==> src/rtl/cond_flag_unit_pkg.sv <==
// Shared definitions for the condition/flag unit: ARM condition codes,
// NZCV bit positions and FlagW encodings.
package cond_flag_unit_pkg;

    localparam logic [3:0] COND_EQ = 4'b0000;
    localparam logic [3:0] COND_NE = 4'b0001;
    localparam logic [3:0] COND_CS = 4'b0010;
    localparam logic [3:0] COND_CC = 4'b0011;
    localparam logic [3:0] COND_MI = 4'b0100;
    localparam logic [3:0] COND_PL = 4'b0101;
    localparam logic [3:0] COND_VS = 4'b0110;
    localparam logic [3:0] COND_VC = 4'b0111;
    localparam logic [3:0] COND_HI = 4'b1000;
    localparam logic [3:0] COND_LS = 4'b1001;
    localparam logic [3:0] COND_GE = 4'b1010;
    localparam logic [3:0] COND_LT = 4'b1011;
    localparam logic [3:0] COND_GT = 4'b1100;
    localparam logic [3:0] COND_LE = 4'b1101;
    localparam logic [3:0] COND_AL = 4'b1110;
    localparam logic [3:0] COND_NV = 4'b1111;

    localparam int FLAG_N = 3;
    localparam int FLAG_Z = 2;
    localparam int FLAG_C = 1;
    localparam int FLAG_V = 0;

    localparam logic [1:0] FLAGW_NONE = 2'b00;
    localparam logic [1:0] FLAGW_CV   = 2'b01;
    localparam logic [1:0] FLAGW_NZ   = 2'b10;
    localparam logic [1:0] FLAGW_ALL  = 2'b11;
    localparam int FLAGW_NZ_BIT = 1;
    localparam int FLAGW_CV_BIT = 0;

endpackage

==> src/rtl/cond_flag_unit_cond_check.sv <==
// Combinational ARM condition evaluation of a 4-bit condition field
// against an NZCV flag vector.
module cond_check
    import cond_flag_unit_pkg::*;
(
    input  logic [3:0] cond,
    input  logic [3:0] flags,
    output logic       cond_ex
);

    logic n, z, c, v, ge;

    assign n  = flags[FLAG_N];
    assign z  = flags[FLAG_Z];
    assign c  = flags[FLAG_C];
    assign v  = flags[FLAG_V];
    assign ge = (n == v);

    always_comb begin
        cond_ex = 1'b0;
        case (cond)
            COND_EQ: cond_ex = z;
            COND_NE: cond_ex = ~z;
            COND_CS: cond_ex = c;
            COND_CC: cond_ex = ~c;
            COND_MI: cond_ex = n;
            COND_PL: cond_ex = ~n;
            COND_VS: cond_ex = v;
            COND_VC: cond_ex = ~v;
            COND_HI: cond_ex = c & ~z;
            COND_LS: cond_ex = ~c | z;
            COND_GE: cond_ex = ge;
            COND_LT: cond_ex = ~ge;
            COND_GT: cond_ex = ~z & ge;
            COND_LE: cond_ex = z | ~ge;
            COND_AL: cond_ex = 1'b1;
            COND_NV: cond_ex = 1'b0;
            default: cond_ex = 1'b0;
        endcase
    end

endmodule

==> src/rtl/cond_flag_unit.sv <==
// Execute-stage condition unit: architectural NZCV register, condition
// gating of PC/register/memory writes, and executed/squashed counters.
module cond_flag_unit
    import cond_flag_unit_pkg::*;
#(
    parameter int         CNT_W     = 16,
    parameter logic [3:0] FLAGS_RST = 4'b0000
) (
    input  logic             CLK,
    input  logic             nRESET,
    input  logic             Valid,
    input  logic             Stall,
    input  logic             Flush,
    input  logic [3:0]       Cond,
    input  logic [3:0]       ALUFlags,
    input  logic [1:0]       FlagW,
    input  logic             PCS,
    input  logic             RegW,
    input  logic             MemW,
    input  logic             NoWrite,
    input  logic             CntClr,
    output logic             CondEx,
    output logic             PCSrc,
    output logic             RegWrite,
    output logic             MemWrite,
    output logic [3:0]       Flags,
    output logic             CarryIn,
    output logic [CNT_W-1:0] ExecCnt,
    output logic [CNT_W-1:0] SquashCnt
);

    logic [3:0]       flags_q;
    logic [CNT_W-1:0] exec_q;
    logic [CNT_W-1:0] squash_q;
    logic             act;
    logic             upd;
    logic             cnt_en;

    // Condition is judged on the registered flags only: no ALUFlags bypass.
    cond_check u_cond_check (
        .cond    (Cond),
        .flags   (flags_q),
        .cond_ex (CondEx)
    );

    // Stall does not gate controls (downstream holds); it only blocks state updates.
    assign act    = Valid & ~Flush & CondEx;
    assign upd    = act & ~Stall;
    assign cnt_en = Valid & ~Stall & ~Flush;

    assign PCSrc    = PCS & act;
    assign RegWrite = RegW & ~NoWrite & act;
    assign MemWrite = MemW & act;
    assign Flags    = flags_q;
    assign CarryIn  = flags_q[FLAG_C];
    assign ExecCnt  = exec_q;
    assign SquashCnt = squash_q;

    always_ff @(posedge CLK or negedge nRESET) begin
        if (!nRESET) begin
            flags_q <= FLAGS_RST;
        end else if (upd) begin
            if (FlagW[FLAGW_NZ_BIT]) begin
                flags_q[FLAG_N] <= ALUFlags[FLAG_N];
                flags_q[FLAG_Z] <= ALUFlags[FLAG_Z];
            end
            if (FlagW[FLAGW_CV_BIT]) begin
                flags_q[FLAG_C] <= ALUFlags[FLAG_C];
                flags_q[FLAG_V] <= ALUFlags[FLAG_V];
            end
        end
    end

    // Saturating counters; a clear beats a same-cycle increment.
    always_ff @(posedge CLK or negedge nRESET) begin
        if (!nRESET) begin
            exec_q   <= '0;
            squash_q <= '0;
        end else if (CntClr) begin
            exec_q   <= '0;
            squash_q <= '0;
        end else if (cnt_en) begin
            if (CondEx) begin
                if (exec_q != '1) exec_q <= exec_q + CNT_W'(1);
            end else begin
                if (squash_q != '1) squash_q <= squash_q + CNT_W'(1);
            end
        end
    end

endmodule
==> config.mk <==
export PLATFORM = ihp-sg13g2
export DESIGN_NAME = cond_flag_unit
export DESIGN_NICKNAME = d
export VERILOG_FILES = /design/src/rtl/cond_flag_unit_pkg.sv /design/src/rtl/cond_flag_unit_cond_check.sv /design/src/rtl/cond_flag_unit.sv
export SDC_FILE = /design/constraint.sdc
export NUM_CORES = 1
export LEC_CHECK = 0
export ABC_CLOCK_PERIOD_IN_PS = 1200
export BUFFER_PORTS_ARGS = -buffer_cell sg13g2_buf_1
export CAP_MARGIN = 15
export CELL_PAD_IN_SITES_DETAIL_PLACEMENT = 0
export CELL_PAD_IN_SITES_GLOBAL_PLACEMENT = 1
export CORE_UTILIZATION = 35
export CTS_CLUSTER_DIAMETER = 80
export DETAILED_ROUTE_END_ITERATION = 7
export PLACE_DENSITY_LB_ADDON = 0.1
export SKIP_CTS_REPAIR_TIMING = 1
export SLEW_MARGIN = 20
export SYNTH_ARGS = -nofsm -noshare
export SYNTH_HDL_FRONTEND = slang
export SYNTH_SLANG_ARGS = --single-unit
==> constraint.sdc <==
create_clock -name CLK -period 1.2 [get_ports CLK]
set_input_delay 0.12 -clock CLK [delete_from_list [all_inputs] [get_ports CLK]]
set_output_delay 0.12 -clock CLK [all_outputs]
set_load 0.01 [all_outputs]
# Word-level counts from Yosys, hierarchy flattened
# Index checks and enable logic that the tools add are counted.
# W data, S select, Z words.
[totals]
output_inout_bits = 41
register_bits = 36
wordCells = 64
inputBits = 20
[classes]
mux = 9
bitwise_logic = 21
add_sub_neg = 2
eq_ne = 19
reduce_logical = 9
[op_table]
columns = ["cell", "count"]
rows = [
  ["$mux W16", 8],
  ["$add A16 B1 Y16 const B", 2],
  ["$eq A4 B4 Y1 const B", 8],
  ["$ne A16 B16 Y1 const B", 2],
  ["$eq A4 B3 Y1 const B", 4],
  ["$pmux W1 S16", 1],
  ["$and A1 B1 Y1", 11],
  ["$eq A4 B2 Y1 const B", 2],
  ["$not A1 Y1", 8],
  ["$reduce_bool A2 Y1", 4],
  ["$reduce_and A3 Y1", 2],
  ["$eq A4 B1 Y1 const B", 1],
  ["$logic_not A4 Y1", 1],
  ["$reduce_and A2 Y1", 2],
  ["$ne A2 B2 Y1 const B", 1],
  ["$or A1 B1 Y1", 2],
  ["$eq A1 B1 Y1", 1],
]

# Depth between registers and ports, before layout
# Gate-level depths: netlist (run 1).
[logic_depth]
word_depth = 7
depth_mapped = 10
mapped_depth_nobuf = 6

# Modules after synthesis
# From an unflattened synthesis (run 1), not the netlist that was laid out.
[unflattened]
cells_unflattened = 245
hier_area_um2 = 3793.9
[modules_own_cells]
columns = ["mod", "seq_area_each_um2", "instances", "cells_per_inst", "area_per_inst_um2"]
rows = [
  ["cond_flag_unit", 1763.6, 1, 220, 3541.7],
  ["cond_check", 0.0, 1, 25, 252.2],
]

# Worst setup path after synthesis (run 1)
# Ideal clock, no wire load.
[synth_path]
path_kind = "register to register"
startpoint = "reg squash_q[1] (netlist: SquashCnt[1])"
endpoint = "reg squash_q[2] (netlist: SquashCnt[2])"
path_buffers = 1
synth_period_minus_slack_ns = 1.299
required_time_ns = 1.078
setup_time_ns = 0.122
arrival_time_ns = 1.177
slack_ns = -0.099
path_stages_with_launch = 8
cell_sequence = "dfrbpq_1 > and4_1 > nand4_1 > buf_2 > nor3_2 > nor2_2 > nand4_1 > mux2_1"
[synth_between]
elab_chain_len = 5
word_cells_on_any_way = 8
classes_between = "add/sub (1); eq/ne (1); mux (4); reduce/logical (2)"
[synth_lines]
columns = ["item", "line", "text"]
rows = [
  ["from (decl)", "cond_flag_unit.sv:34", "logic [CNT_W-1:0] squash_q;"],
  ["from (signal assigned)", "cond_flag_unit.sv:86", "if (squash_q != '1) squash_q <= squash_q + CNT_W'(1);"],
  ["$add A16 B1 Y16", "cond_flag_unit.sv:86", ""],
  ["$mux W16", "cond_flag_unit.sv:86", ""],
  ["$mux W16", "cond_flag_unit.sv:83", "if (CondEx) begin"],
  ["$mux W16", "cond_flag_unit.sv:82", "end else if (cnt_en) begin"],
  ["$mux W16", "cond_flag_unit.sv:79", "end else if (CntClr) begin"],
]
# Several ways; a longest one is shown, not always the timed one. The select of a mux whose other input is x is not followed.
# A chain may end at the register's enable or synchronous reset.

# Final worst setup path (run 1)
[layout_path]
startpoint = "reg flags_q[0] (netlist: Flags[0])"
endpoint = "out PCSrc"
[layout_between]
elab_chain_len = 6
word_cells_on_any_way = 8
classes_between = "eq/ne (1); mux (1); bitwise (6)"
[layout_lines]
columns = ["item", "line", "text"]
rows = [
  ["from (decl)", "cond_flag_unit.sv:32", "logic [3:0] flags_q;"],
  ["from (signal, indexed assignment)", "cond_flag_unit.sv:64", "flags_q[FLAG_N] <= ALUFlags[FLAG_N];"],
  ["from (signal, indexed assignment)", "cond_flag_unit.sv:65", "flags_q[FLAG_Z] <= ALUFlags[FLAG_Z];"],
  ["from (signal, indexed assignment)", "cond_flag_unit.sv:68", "flags_q[FLAG_C] <= ALUFlags[FLAG_C];"],
  ["$eq A1 B1 Y1", "cond_flag_unit_cond_check.sv:17", "assign ge = (n == v);"],
  ["$not A1 Y1", "cond_flag_unit_cond_check.sv:33, cond_flag_unit_cond_check.sv:35", ""],
  ["$or A1 B1 Y1", "cond_flag_unit_cond_check.sv:35", "COND_LE: cond_ex = z | ~ge;"],
  ["$pmux W1 S16 (*)", "cond_flag_unit_cond_check.sv:21", "case (cond)"],
  ["$and A1 B1 Y1 (*)", "cond_flag_unit.sv:47", "assign act = Valid & ~Flush & CondEx;"],
  ["$and A1 B1 Y1 (*)", "cond_flag_unit.sv:51", "assign PCSrc = PCS & act;"],
  ["to (decl)", "cond_flag_unit.sv:23", "output logic PCSrc,"],
]
# Every way passes the cells marked *; elsewhere a longest branch is shown, timed or not.

==> impl_summary.txt, run 1 <==
----------------------------------------------------
[Logic synthesis]
  Share of the synthesized area in the top cell type ... 41.65%
  Number of distinct library cells after synthesis ... 31
  Synthesized cell area ... 4235 um2
  Yosys reg bits ... 36
  Warnings, synthesis ... 1
  Most used standard cells in the synthesized netlist ... 36 x sg13g2_dfrbpq_1, 26 x sg13g2_a21oi_1, 25 x sg13g2_nand3_1, 23 x sg13g2_inv_1, 15 x sg13g2_mux2_1
  Most common cell in the netlist ... sg13g2_dfrbpq_1
  Mapped Nets ... 288
  Top cell type by total area after synthesis ... sg13g2_dfrbpq_1
  Most common flop cell mapped by yosys ... sg13g2_dfrbpq_1
  Most area-consuming cells after synthesis ... sg13g2_dfrbpq_1 42%, sg13g2_mux2_1 6.4%, sg13g2_a21oi_1 5.6%
  Sequential share of the synthesized area ... 41.65%
  Post-Synthesis Mean Instance Area ... 15.80 um2
  Gate Count Post-Synth ... 268

[Floorplan]
  IO Count ... 61
  Number of rows in the core area ... 28
  Width of the die ... 145.0 um
  Height of the die ... 145.0 um
  Starting density of the core ... 36.56%
  Total number of tap cells ... 0
  Standard cell core area ... 11580 um2
  Die area ... 21020 um2

[Status]
  Outcome ... finished with violations
  Violations in the final reports ... setup timing

[Critical path]
  Largest delay contributor family on the critical path ... buffers and inverters
  Buffering stage count on the worst path with inverters included ... 3
  Crit path arrival time ... 1.35 ns
  Worst endpoint required time ... 1.08 ns
  Startpoint-to-endpoint class of the critical path ... reg2out
  Startpoint kind of the worst setup timing path ... register
  Chain of cells forming the critical path ... xnor2_1 -> mux2_1 -> and2_1 -> a221oi_1 -> buf_8 -> buf_16 -> nor2_2 -> and2_1 -> buf_2
  Cell type of the slowest stage on the worst timing path ... sg13g2_dfrbpq_2
  Cell repeated most along the worst path ... sg13g2_and2_1
  Slowest Stage Delay on Critical Path ... 0.20 ns
  FF-to-FF setup slack ... -0.25 ns
  Largest fanout on the critical path ... 6
  Crit. End Element ... primary output

[STA]
  Period utilisation layout ... 122.4%
  Transition time at the pin with the least slew margin ... 0.2439 ns
  Max-fanout violation count ... 0
  Post-Route Skew ... 0.007917 ns
  Unrepaired setup endpoints after global routing ... true
  Slew margin rel. ... 90.27%
  Count of endpoints failing setup in the final report ... 39
  Final min period ... 1.468 ns
  Final worst setup slack ... -0.2683 ns
  Hold Fails Final Rpt ... 0
  Highest clock rate ... 681.1 MHz
  Total count of max-transition violations in the final report ... 0

[Placement]
  Number of placed cells counting well taps ... 393
  Area post-placement ... 5142 um2
  Number of buffer cells added on primary ports ... 60
  Final weighted congestion in routability-driven placement ... 0.4949
  Post-detail-place hpwl ... 7444 um
  Worst slack after detailed placement ... -0.2124 ns

[Drt]
  Routed wire length ... 9254 um
  Via-per-instance ratio ... 5.385
  Antenna-violating nets left ... 0
  Via Count ... 2240
  Remaining design rule violation count ... 0
  Wire length per cell after detailed routing ... 22.25 um
  Pre-antenna DRT Iters ... 4
  Number of DRC violations after detailed-routing iteration 0 ... 127

[Global routing]
  Via count of the first global-routing pass ... 2296
  First-pass GRT wire length ... 14800 um
  Grt ovf ... 0
  All-Layer GR Usage ... 6.181%
  Largest net degree at the start of global routing ... 9
  Initial antenna violation count ... 0

[Clock network]
  Number of sinks on the clock net ... 36
  CTS tree ... done
  CTS buffer count ... 9
  H-tree levels ... 3
  Clock Tree Root ... sg13g2_buf_4
  Clk Latency, worst-skew pair ... 0.23 ns
  Clock slew at the register clock pins of the worst setup and hold paths ... 0.05 ns
  Max Root-Sink Buffers ... 2

[Job]
  Number of maximum-capacitance constraint violations ... 0

[Cells and area]
  Number of nets in the final layout ... 431
  Share of post-route cells with drive strength above 1 ... 12.74%
  Fillers ... 726
  Final Instance Count excl. Fillers ... 416
  Total non-filler cell area in the finished layout ... 5460 um2
  Area Overhead vs Synth ... 28.92%
  Antenna diodes ... 0
  Register Area ... 1780 um2
  Multi-input gate area in the final layout ... 2081 um2
  Final core area utilization ... 47.13%

[Min path]
  Min-delay worst type ... in2reg

[Power]
  Static power due to leakage ... 401.8 nW
  Power density over the cells ... 556.1 nW/um2
  Power consumption ... 0.003036 W
  Largest vdd supply drop ... 5.446 mV

----------------------------------------------------
flip-flops by register name, summed over array words and instances (netlist names):
register	count
Flags	4
ExecCnt	16
SquashCnt	16
layout make-up:
class	count	area share (%)
Clock inverter	4	0.3988
Inverter	23	2.293
Clock buffer	12	2.792
Sequential cell	36	32.60
Multi-Input combinational cell	191	38.12
Timing Repair Buffer	150	23.80
cell families after synthesis:
group | after synthesis | synth area share [%]
AOI/OAI and AO/OA | 53 | 12.60
xor gates and xnor gates | 4 | 1.371
buffers and inverters | 41 | 10.28
DFF | 36 | 41.65
muxes | 15 | 6.427
and+or+nand+nor | 119 | 27.68
cell usage in the layout, fill, tap and decap left out, types with 2 or more instances in the layout:
cell / Yosys / layout
sg13g2_a21o_1: 10 / 10
sg13g2_a21oi_1: 26 / 26
sg13g2_a221oi_1: 3 / 3
sg13g2_and2_1: 8 / 8
sg13g2_and4_1: 6 / 5
sg13g2_buf_1: 5 / 130
sg13g2_buf_2: 4 / 11
sg13g2_buf_4: 1 / 12
sg13g2_buf_8: 5 / 8
sg13g2_dfrbpq_1: 36 / 27
sg13g2_dfrbpq_2: 0 / 9
sg13g2_inv_1: 23 / 27
sg13g2_mux2_1: 15 / 15
sg13g2_nand2_1: 9 / 9
sg13g2_nand2b_1: 3 / 3
sg13g2_nand3_1: 25 / 25
sg13g2_nand3b_1: 2 / 2
sg13g2_nand4_1: 10 / 10
sg13g2_nor2_1: 11 / 10
sg13g2_nor2_2: 2 / 3
sg13g2_nor2b_1: 14 / 14
sg13g2_nor3_1: 11 / 7
sg13g2_nor3_2: 3 / 7
sg13g2_o21ai_1: 14 / 14
sg13g2_or2_1: 2 / 2
sg13g2_or3_1: 9 / 9
sg13g2_xnor2_1: 4 / 4
where the power goes:
group / switching, W / internal, W
Clock: 0.000309 / 0.000313
Sequential: 0.0000278 / 0.00170
Combinational: 0.000311 / 0.000371
worst paths after layout:
| path | startpoint | end | cells after the start |
|---|---|---|---|
| setup / recovery | Flags[0] | PCSrc | 9 |
| hold / removal | CntClr | SquashCnt[12] | 2 |
| setup reg to reg | Flags[0] | SquashCnt[2] | 9 |
| hold reg to reg | ExecCnt[6] | ExecCnt[6] | 2 |
| max in group asynchronous | nRESET | SquashCnt[7] | 2 |
| min in group asynchronous | nRESET | SquashCnt[10] | 1 |
metal layers:
layer | GRT usage [%] | part of all wire (%) | wire, um
Metal3 | 8.998 | 42 | 3845
Metal4 | 0.02182 | 0.62 | 57
Metal5 | 0 | 0 | 0
Metal2 | 16.67 | 58 | 5351
per-stage QoR:
stage | setup TNS, ns | hold WS, ns
after CTS | -4.992 | 0.06517
after detailed placement | -6.214 | 0.3128
after global placement | -5.618 | 0.3119
after global routing | -10.52 | 0.05103
after floorplan | -0.3535 | 0.2170
final | -6.229 | 0.07439
No activity file was read; power rests on OpenSTA's default activity.
==> run 2, diff against run 1 <==
- CORE_ASPECT_RATIO: unset -> 0.75
==> impl_summary.txt, run 2 (synthesis results as in run 1) <==
----------------------------------------------------
[Global routing]
  All-Layer GR Usage ... 6.088% (-0.093 points)
  Via count of the first global-routing pass ... 2370 (+3.2%)
  Initial antenna violation count ... 0 (unchanged)
  First-pass GRT wire length ... 14620 um (-1.2%)
  Largest net degree at the start of global routing ... 9 (unchanged)
  Grt ovf ... 0 (unchanged)

[Power]
  Largest vdd supply drop ... 6.018 mV (+10%)
  Internal Pwr Total ... 0.002488 W (+4.2%)
  Net Switching ... 0.0006842 W (+5.5%)
  Comb pwr share ... 25.6% (+3.1 points)
  Switching fraction of total power ... 21.57% (+0.20 points)
  Power density over the cells ... 559.7 nW/um2 (+0.65%)
  Static power due to leakage ... 389.4 nW (-3.1%)
  Share of power burned in the clock network ... 19.6% (-0.9 points)
  Seq pwr share ... 54.8% (-2.2 points)

[Clock network]
  Clock Tree Root ... sg13g2_buf_4
  CTS buffer count ... 9 (unchanged)
  H-tree levels ... 3 (unchanged)
  Clk Latency, worst-skew pair ... 0.23 ns (about the same)
  Clock slew at the register clock pins of the worst setup and hold paths ... 0.04 ns (about the same)
  CTS tree ... done
  Number of sinks on the clock net ... 36 (unchanged)
  Max Root-Sink Buffers ... 2 (unchanged)

[STA]
  Hold Fails Final Rpt ... 0 (unchanged)
  Final-layout worst hold slack ... 0.08059 ns (+0.006200 ns)
  Post-Route Skew ... 0.01069 ns (+0.002771 ns)
  Total count of max-transition violations in the final report ... 0 (unchanged)
  Transition time at the pin with the least slew margin ... 0.2866 ns (+0.04273 ns)
  Count of endpoints failing setup in the final report ... 40 (+2.6%)
  Slew margin rel. ... 88.57% (-1.7 points)
  Highest clock rate ... 654.9 MHz (-3.9%)
  Final worst setup slack ... -0.3271 ns (-0.05880 ns)
  Period utilisation layout ... 127.3% (+4.9 points)
  Unrepaired setup endpoints after global routing ... true
  Max-fanout violation count ... 0 (unchanged)
  Final min period ... 1.527 ns (+0.05880 ns)

[Cells and area]
  Register Area ... 1780 um2 (unchanged)
  Multi-input gate area in the final layout ... 2083 um2 (about the same)
  Leading cell type in the layout, fill and taps excluded ... sg13g2_buf_1
  Final core area utilization ... 49.31% (+2.2 points)
  Final Instance Count excl. Fillers ... 432 (+3.8%)
  Fillers ... 703 (-3.2%)
  Share of post-route cells with drive strength above 1 ... 13.19% (+0.45 points)
  Leading cell types in the layout, fill and taps excluded ... 145 x sg13g2_buf_1, 27 x sg13g2_dfrbpq_1, 26 x sg13g2_inv_1
  Number of nets in the final layout ... 447 (+3.7%)
  Antenna diodes ... 0 (unchanged)
  Area Overhead vs Synth ... 33.85%
  Total non-filler cell area in the finished layout ... 5668 um2 (+3.8%)

[Placement]
  Area post-placement ... 5182 um2 (+0.78%)
  Number of placed cells counting well taps ... 403 (+2.5%)
  Post-detail-place hpwl ... 7569 um (+1.7%)
  Number of buffer cells added on primary ports ... 60 (unchanged)
  Worst slack after detailed placement ... -0.2513 ns (-0.03883 ns)
  Final weighted congestion in routability-driven placement ... 0.4836 (-2.3%)

[Critical path]
  Crit. End Element ... register
  FF-to-FF setup slack ... -0.33 ns (-0.08 ns)
  Largest fanout on the critical path ... 4 (-2)
  Startpoint-to-endpoint class of the critical path ... reg2reg
  Crit path arrival time ... 1.64 ns (+0.29 ns)
  Startpoint kind of the worst setup timing path ... register
  Worst endpoint required time ... 1.31 ns (+0.23 ns)

[Drt]
  Routed wire length ... 9535 um (+3.0%)
  Remaining design rule violation count ... 0 (unchanged)
  Via Count ... 2285 (+2.0%)
  Antenna-violating nets left ... 0 (unchanged)
  Wire length per cell after detailed routing ... 22.07 um (-0.78%)
  Number of DRC violations after detailed-routing iteration 0 ... 111 (-13%)
  Pre-antenna DRT Iters ... 4 (unchanged)
  Via-per-instance ratio ... 5.289 (-1.8%)

[Floorplan]
  Height of the die ... 130.3 um (-10%)
  Number of rows in the core area ... 24 (-14%)
  Starting density of the core ... 36.84% (+0.28 points)
  Total number of tap cells ... 0 (unchanged)
  Standard cell core area ... 11500 um2 (-0.75%)
  Width of the die ... 162.0 um (+12%)
  Die area ... 21100 um2 (+0.38%)
  IO Count ... 61 (unchanged)

[Job]
  Number of maximum-capacitance constraint violations ... 0 (unchanged)

[Min path]
  Min-delay worst type ... in2reg

[Status]
  Violations in the final reports ... setup timing
  Outcome ... finished with violations

----------------------------------------------------
## run 2: changes by cell type in the layout (fill, tap and decap cells not counted)
| cell | delta |
|---|---|
| sg13g2_inv_2 | +1 |
| sg13g2_buf_8 | +1 |
| sg13g2_a21oi_2 | +2 |
| sg13g2_and4_1 | -1 |
| sg13g2_inv_1 | -1 |
| sg13g2_buf_1 | +15 |
| sg13g2_buf_2 | -2 |
| sg13g2_buf_16 | +2 |
| sg13g2_and4_2 | +1 |
| sg13g2_a21oi_1 | -2 |
| sg13g2_nor4_2 | -1 |
| sg13g2_nor4_1 | +1 |
## run 2: power by group through the flow
stage	clock, W	sequential (W)	combinational, W
6_report	0.000622	0.00174	0.000812
5_1_grt	0.000694	0.00174	0.000878
4_1_cts	0.000646	0.00174	0.000588
3_5_place_dp	0	0.00176	0.000585
3_3_place_gp	0	0.00176	0.000577
2_1_floorplan	0	0.00177	0.000390
## run 2: stage by stage
step	TNS, ns	power (W)
global route	-12.11	0.003315
detailed placement	-7.430	0.002346
CTS	-6.093	0.002973
global placement	-6.036	0.002337
floorplan	-0.3535	0.002162
finish	-7.283	0.003172
## run 2: path summary, 6_finish.rpt
kind                                 to  cells after the start         from
min in group asynchronous   ExecCnt[11]                      2       nRESET
max in group asynchronous    ExecCnt[8]                      2       nRESET
hold / removal                 Flags[1]                      2  ALUFlags[1]
hold reg to reg             ExecCnt[13]                      2  ExecCnt[13]
setup reg to reg           SquashCnt[1]                     11     Flags[0]
setup / recovery           SquashCnt[1]                     11     Flags[0]
## run 2: worst max-delay path, stage by stage, from the launching register on
cell and delay (ns):
sg13g2_dfrbpq_2 0.21, sg13g2_buf_1 0.08, sg13g2_and2_1 0.08, sg13g2_o21ai_1 0.05, sg13g2_a21o_1 0.11, sg13g2_a221oi_1 0.19, sg13g2_buf_4 0.17, sg13g2_buf_1 0.09
sg13g2_buf_8 0.08, sg13g2_buf_1 0.08, sg13g2_nand3_1 0.10, sg13g2_mux2_1 0.15
## run 2: layer usage
metal / share of wire (%) / vias up / global-route usage [%] / wire length (um)
Metal5: 0 / - / 0 / 0
Metal4: 1.2 / 0 / 0.08426 / 113
Metal3: 43 / 22 / 10.16 / 4125
Metal2: 56 / 967 / 14.56 / 5296
Metal1: - / 1296 / - / -
## run 2: area by class of cell
class / count / area share, %
clock buffers: 12 / 2.689
clock inverters: 4 / 0.3841
inverters: 23 / 2.241
multi-input cells: 191 / 36.75
flip-flops and latches: 36 / 31.40
repair buffers: 166 / 26.54
==> run 3, diff against run 2 <==
- GPL_TIMING_DRIVEN: unset -> 0
- SKIP_LAST_GASP: unset -> 1
==> impl_summary.txt, run 3 (synthesis results as in run 1) <==
----------------------------------------------------
[Critical path]
  Cell type of the slowest stage on the worst timing path ... sg13g2_dfrbpq_2
  FF-to-FF setup slack ... -0.43 ns (-0.10 ns)
  Worst reg2reg startpoint ... Flags[1]
  Startpoint kind of the worst setup timing path ... register
  Crit. End Element ... primary output
  Largest delay contributor family on the critical path ... buffers and inverters
  Worst endpoint required time ... 1.08 ns (-0.23 ns)
  Slowest Stage Delay on Critical Path ... 0.22 ns (about the same)
  Chain of cells forming the critical path ... buf_1 -> buf_1 -> buf_1 -> buf_1 -> buf_1 -> buf_1 -> buf_1 -> buf_1 -> buf_1 -> buf_1 -> buf_1 -> buf_1 -> buf_1 -> buf_1 -> buf_1 -> buf_1 -> buf_2
  Crit path arrival time ... 1.56 ns (-0.08 ns)
  Startpoint-to-endpoint class of the critical path ... reg2out
  Buffering stage count on the worst path with inverters included ... 17 (+12)
  CP startpoint ... Flags[1]
  Cell repeated most along the worst path ... sg13g2_buf_1
  Largest fanout on the critical path ... 5 (+1)

[Floorplan]
  Die area ... 21100 um2 (unchanged)
  IO Count ... 61 (unchanged)
  Height of the die ... 130.3 um (unchanged)
  Total number of tap cells ... 0 (unchanged)
  Number of rows in the core area ... 24 (unchanged)
  Starting density of the core ... 36.84% (unchanged)
  Width of the die ... 162.0 um (unchanged)
  Standard cell core area ... 11500 um2 (unchanged)

[Placement]
  Post-detail-place hpwl ... 7630 um (+0.81%)
  Number of buffer cells added on primary ports ... 59 (-1.7%)
  Worst slack after detailed placement ... -0.8826 ns (-0.6313 ns)
  Number of placed cells counting well taps ... 348 (-14%)
  Final weighted congestion in routability-driven placement ... 0.4801 (-0.72%)

[Cells and area]
  Final Instance Count excl. Fillers ... 412 (-4.6%)
  Number of nets in the final layout ... 427 (-4.5%)
  Area Overhead vs Synth ... 36.85%
  Antenna diodes ... 0 (unchanged)
  Leading cell types in the layout, fill and taps excluded ... 113 x sg13g2_buf_1, 27 x sg13g2_inv_1, 25 x sg13g2_nand3_1
  Share of post-route cells with drive strength above 1 ... 17.72% (+4.5 points)
  Leading cell type in the layout, fill and taps excluded ... sg13g2_buf_1

[Power]
  Power density over the cells ... 596.1 nW/um2 (+6.5%)
  Static power due to leakage ... 389.0 nW (-0.11%)
  Largest vdd supply drop ... 7.931 mV (+32%)

[STA]
  Final worst setup slack ... -0.4777 ns (-0.1506 ns)
  Total count of max-transition violations in the final report ... 0 (unchanged)
  Highest clock rate ... 596.1 MHz (-9.0%)
  Max-fanout violation count ... 0 (unchanged)
  Hold Fails Final Rpt ... 0 (unchanged)
  Slew margin rel. ... 89.95% (+1.4 points)
  Unrepaired setup endpoints after global routing ... true
  Count of endpoints failing setup in the final report ... 41 (+2.5%)
  Period utilisation layout ... 139.8% (+13 points)
  Total negative setup slack ... -11.61 ns (-4.328 ns)
  Transition time at the pin with the least slew margin ... 0.2520 ns (-0.03461 ns)
  Post-Route Skew ... 0.01121 ns (+0.0005229 ns)
  Final min period ... 1.678 ns (+0.1506 ns)

[Drt]
  Wire length per cell after detailed routing ... 25.08 um (+14%)
  Via Count ... 2337 (+2.3%)
  Pre-antenna DRT Iters ... 4 (unchanged)
  Remaining design rule violation count ... 0 (unchanged)
  Antenna-violating nets left ... 0 (unchanged)
  Number of DRC violations after detailed-routing iteration 0 ... 97 (-13%)
  Routed wire length ... 10330 um (+8.4%)
  Via-per-instance ratio ... 5.672 (+7.2%)

[Min path]
  Origin of the worst min-delay path ... ALUFlags[0]
  Min-delay worst type ... in2reg

[Status]
  Violations in the final reports ... setup timing
  Outcome ... finished with violations

[Global routing]
  All-Layer GR Usage ... 6.386% (+0.30 points)
  Initial antenna violation count ... 0 (unchanged)
  Via count of the first global-routing pass ... 2249 (-5.1%)
  Grt ovf ... 0 (unchanged)
  Largest net degree at the start of global routing ... 9 (unchanged)
  First-pass GRT wire length ... 15250 um (+4.3%)

[Clock network]
  Clk Latency, worst-skew pair ... 0.23 ns (about the same)
  H-tree levels ... 3 (unchanged)
  Clock slew at the register clock pins of the worst setup and hold paths ... 0.04 ns (about the same)
  Number of sinks on the clock net ... 36 (unchanged)
  Max Root-Sink Buffers ... 2 (unchanged)
  CTS buffer count ... 9 (unchanged)
  Clock Tree Root ... sg13g2_buf_4
  CTS tree ... done

[Job]
  Number of maximum-capacitance constraint violations ... 0 (unchanged)

----------------------------------------------------
-- run 3: area by class of cell --
cell class,instances,area (um2)
Buffer,16,321.1
Clock buffer,12,152.4
Clock inverter,4,21.77
Fill cell,680,5701
Inverter,23,125.2
Multi-Input combinational cell,191,2092
Sequential cell,36,1791
Timing Repair Buffer,130,1292
-- run 3: per-layer routing --
metal | wire length [um] | vias up | GRT usage, % | part of all wire (%)
Metal5 | 0 | - | 0 | 0
Metal4 | 112 | 0 | 0 | 1.1
Metal3 | 4710 | 24 | 10.80 | 46
Metal2 | 5511 | 1057 | 15.17 | 53
Metal1 | - | 1256 | - | -
-- run 3: worst paths after layout --
path                       cells after the start       endpoint
max                                           17       Flags[1]
min                                            2       Flags[0]
max reg2reg                                   14   SquashCnt[3]
min reg2reg                                    2     ExecCnt[6]
max in group asynchronous                      4  SquashCnt[15]
min in group asynchronous                      2   SquashCnt[8]
-- run 3: per-stage QoR --
stage / instance area [um2] / util, % / power (W) / hold WS (ns)
after floorplan: 4258 / - / 0.002162 / 0.2170
after detailed placement: 4839 / 42.09 / 0.002379 / 0.3118
after CTS: 5013 / 43.61 / 0.002999 / 0.06519
after global placement: 4687 / 40.77 / 0.002342 / 0.3105
final: 5795 / 50.41 / 0.003455 / 0.07816
after global routing: 5795 / 50.41 / 0.003605 / 0.05899
-- run 3: where the power goes --
group          switching [W]  internal, W
registers          0.0000460      0.00170
clock network       0.000309     0.000313
logic               0.000402     0.000680
total               0.000758      0.00270
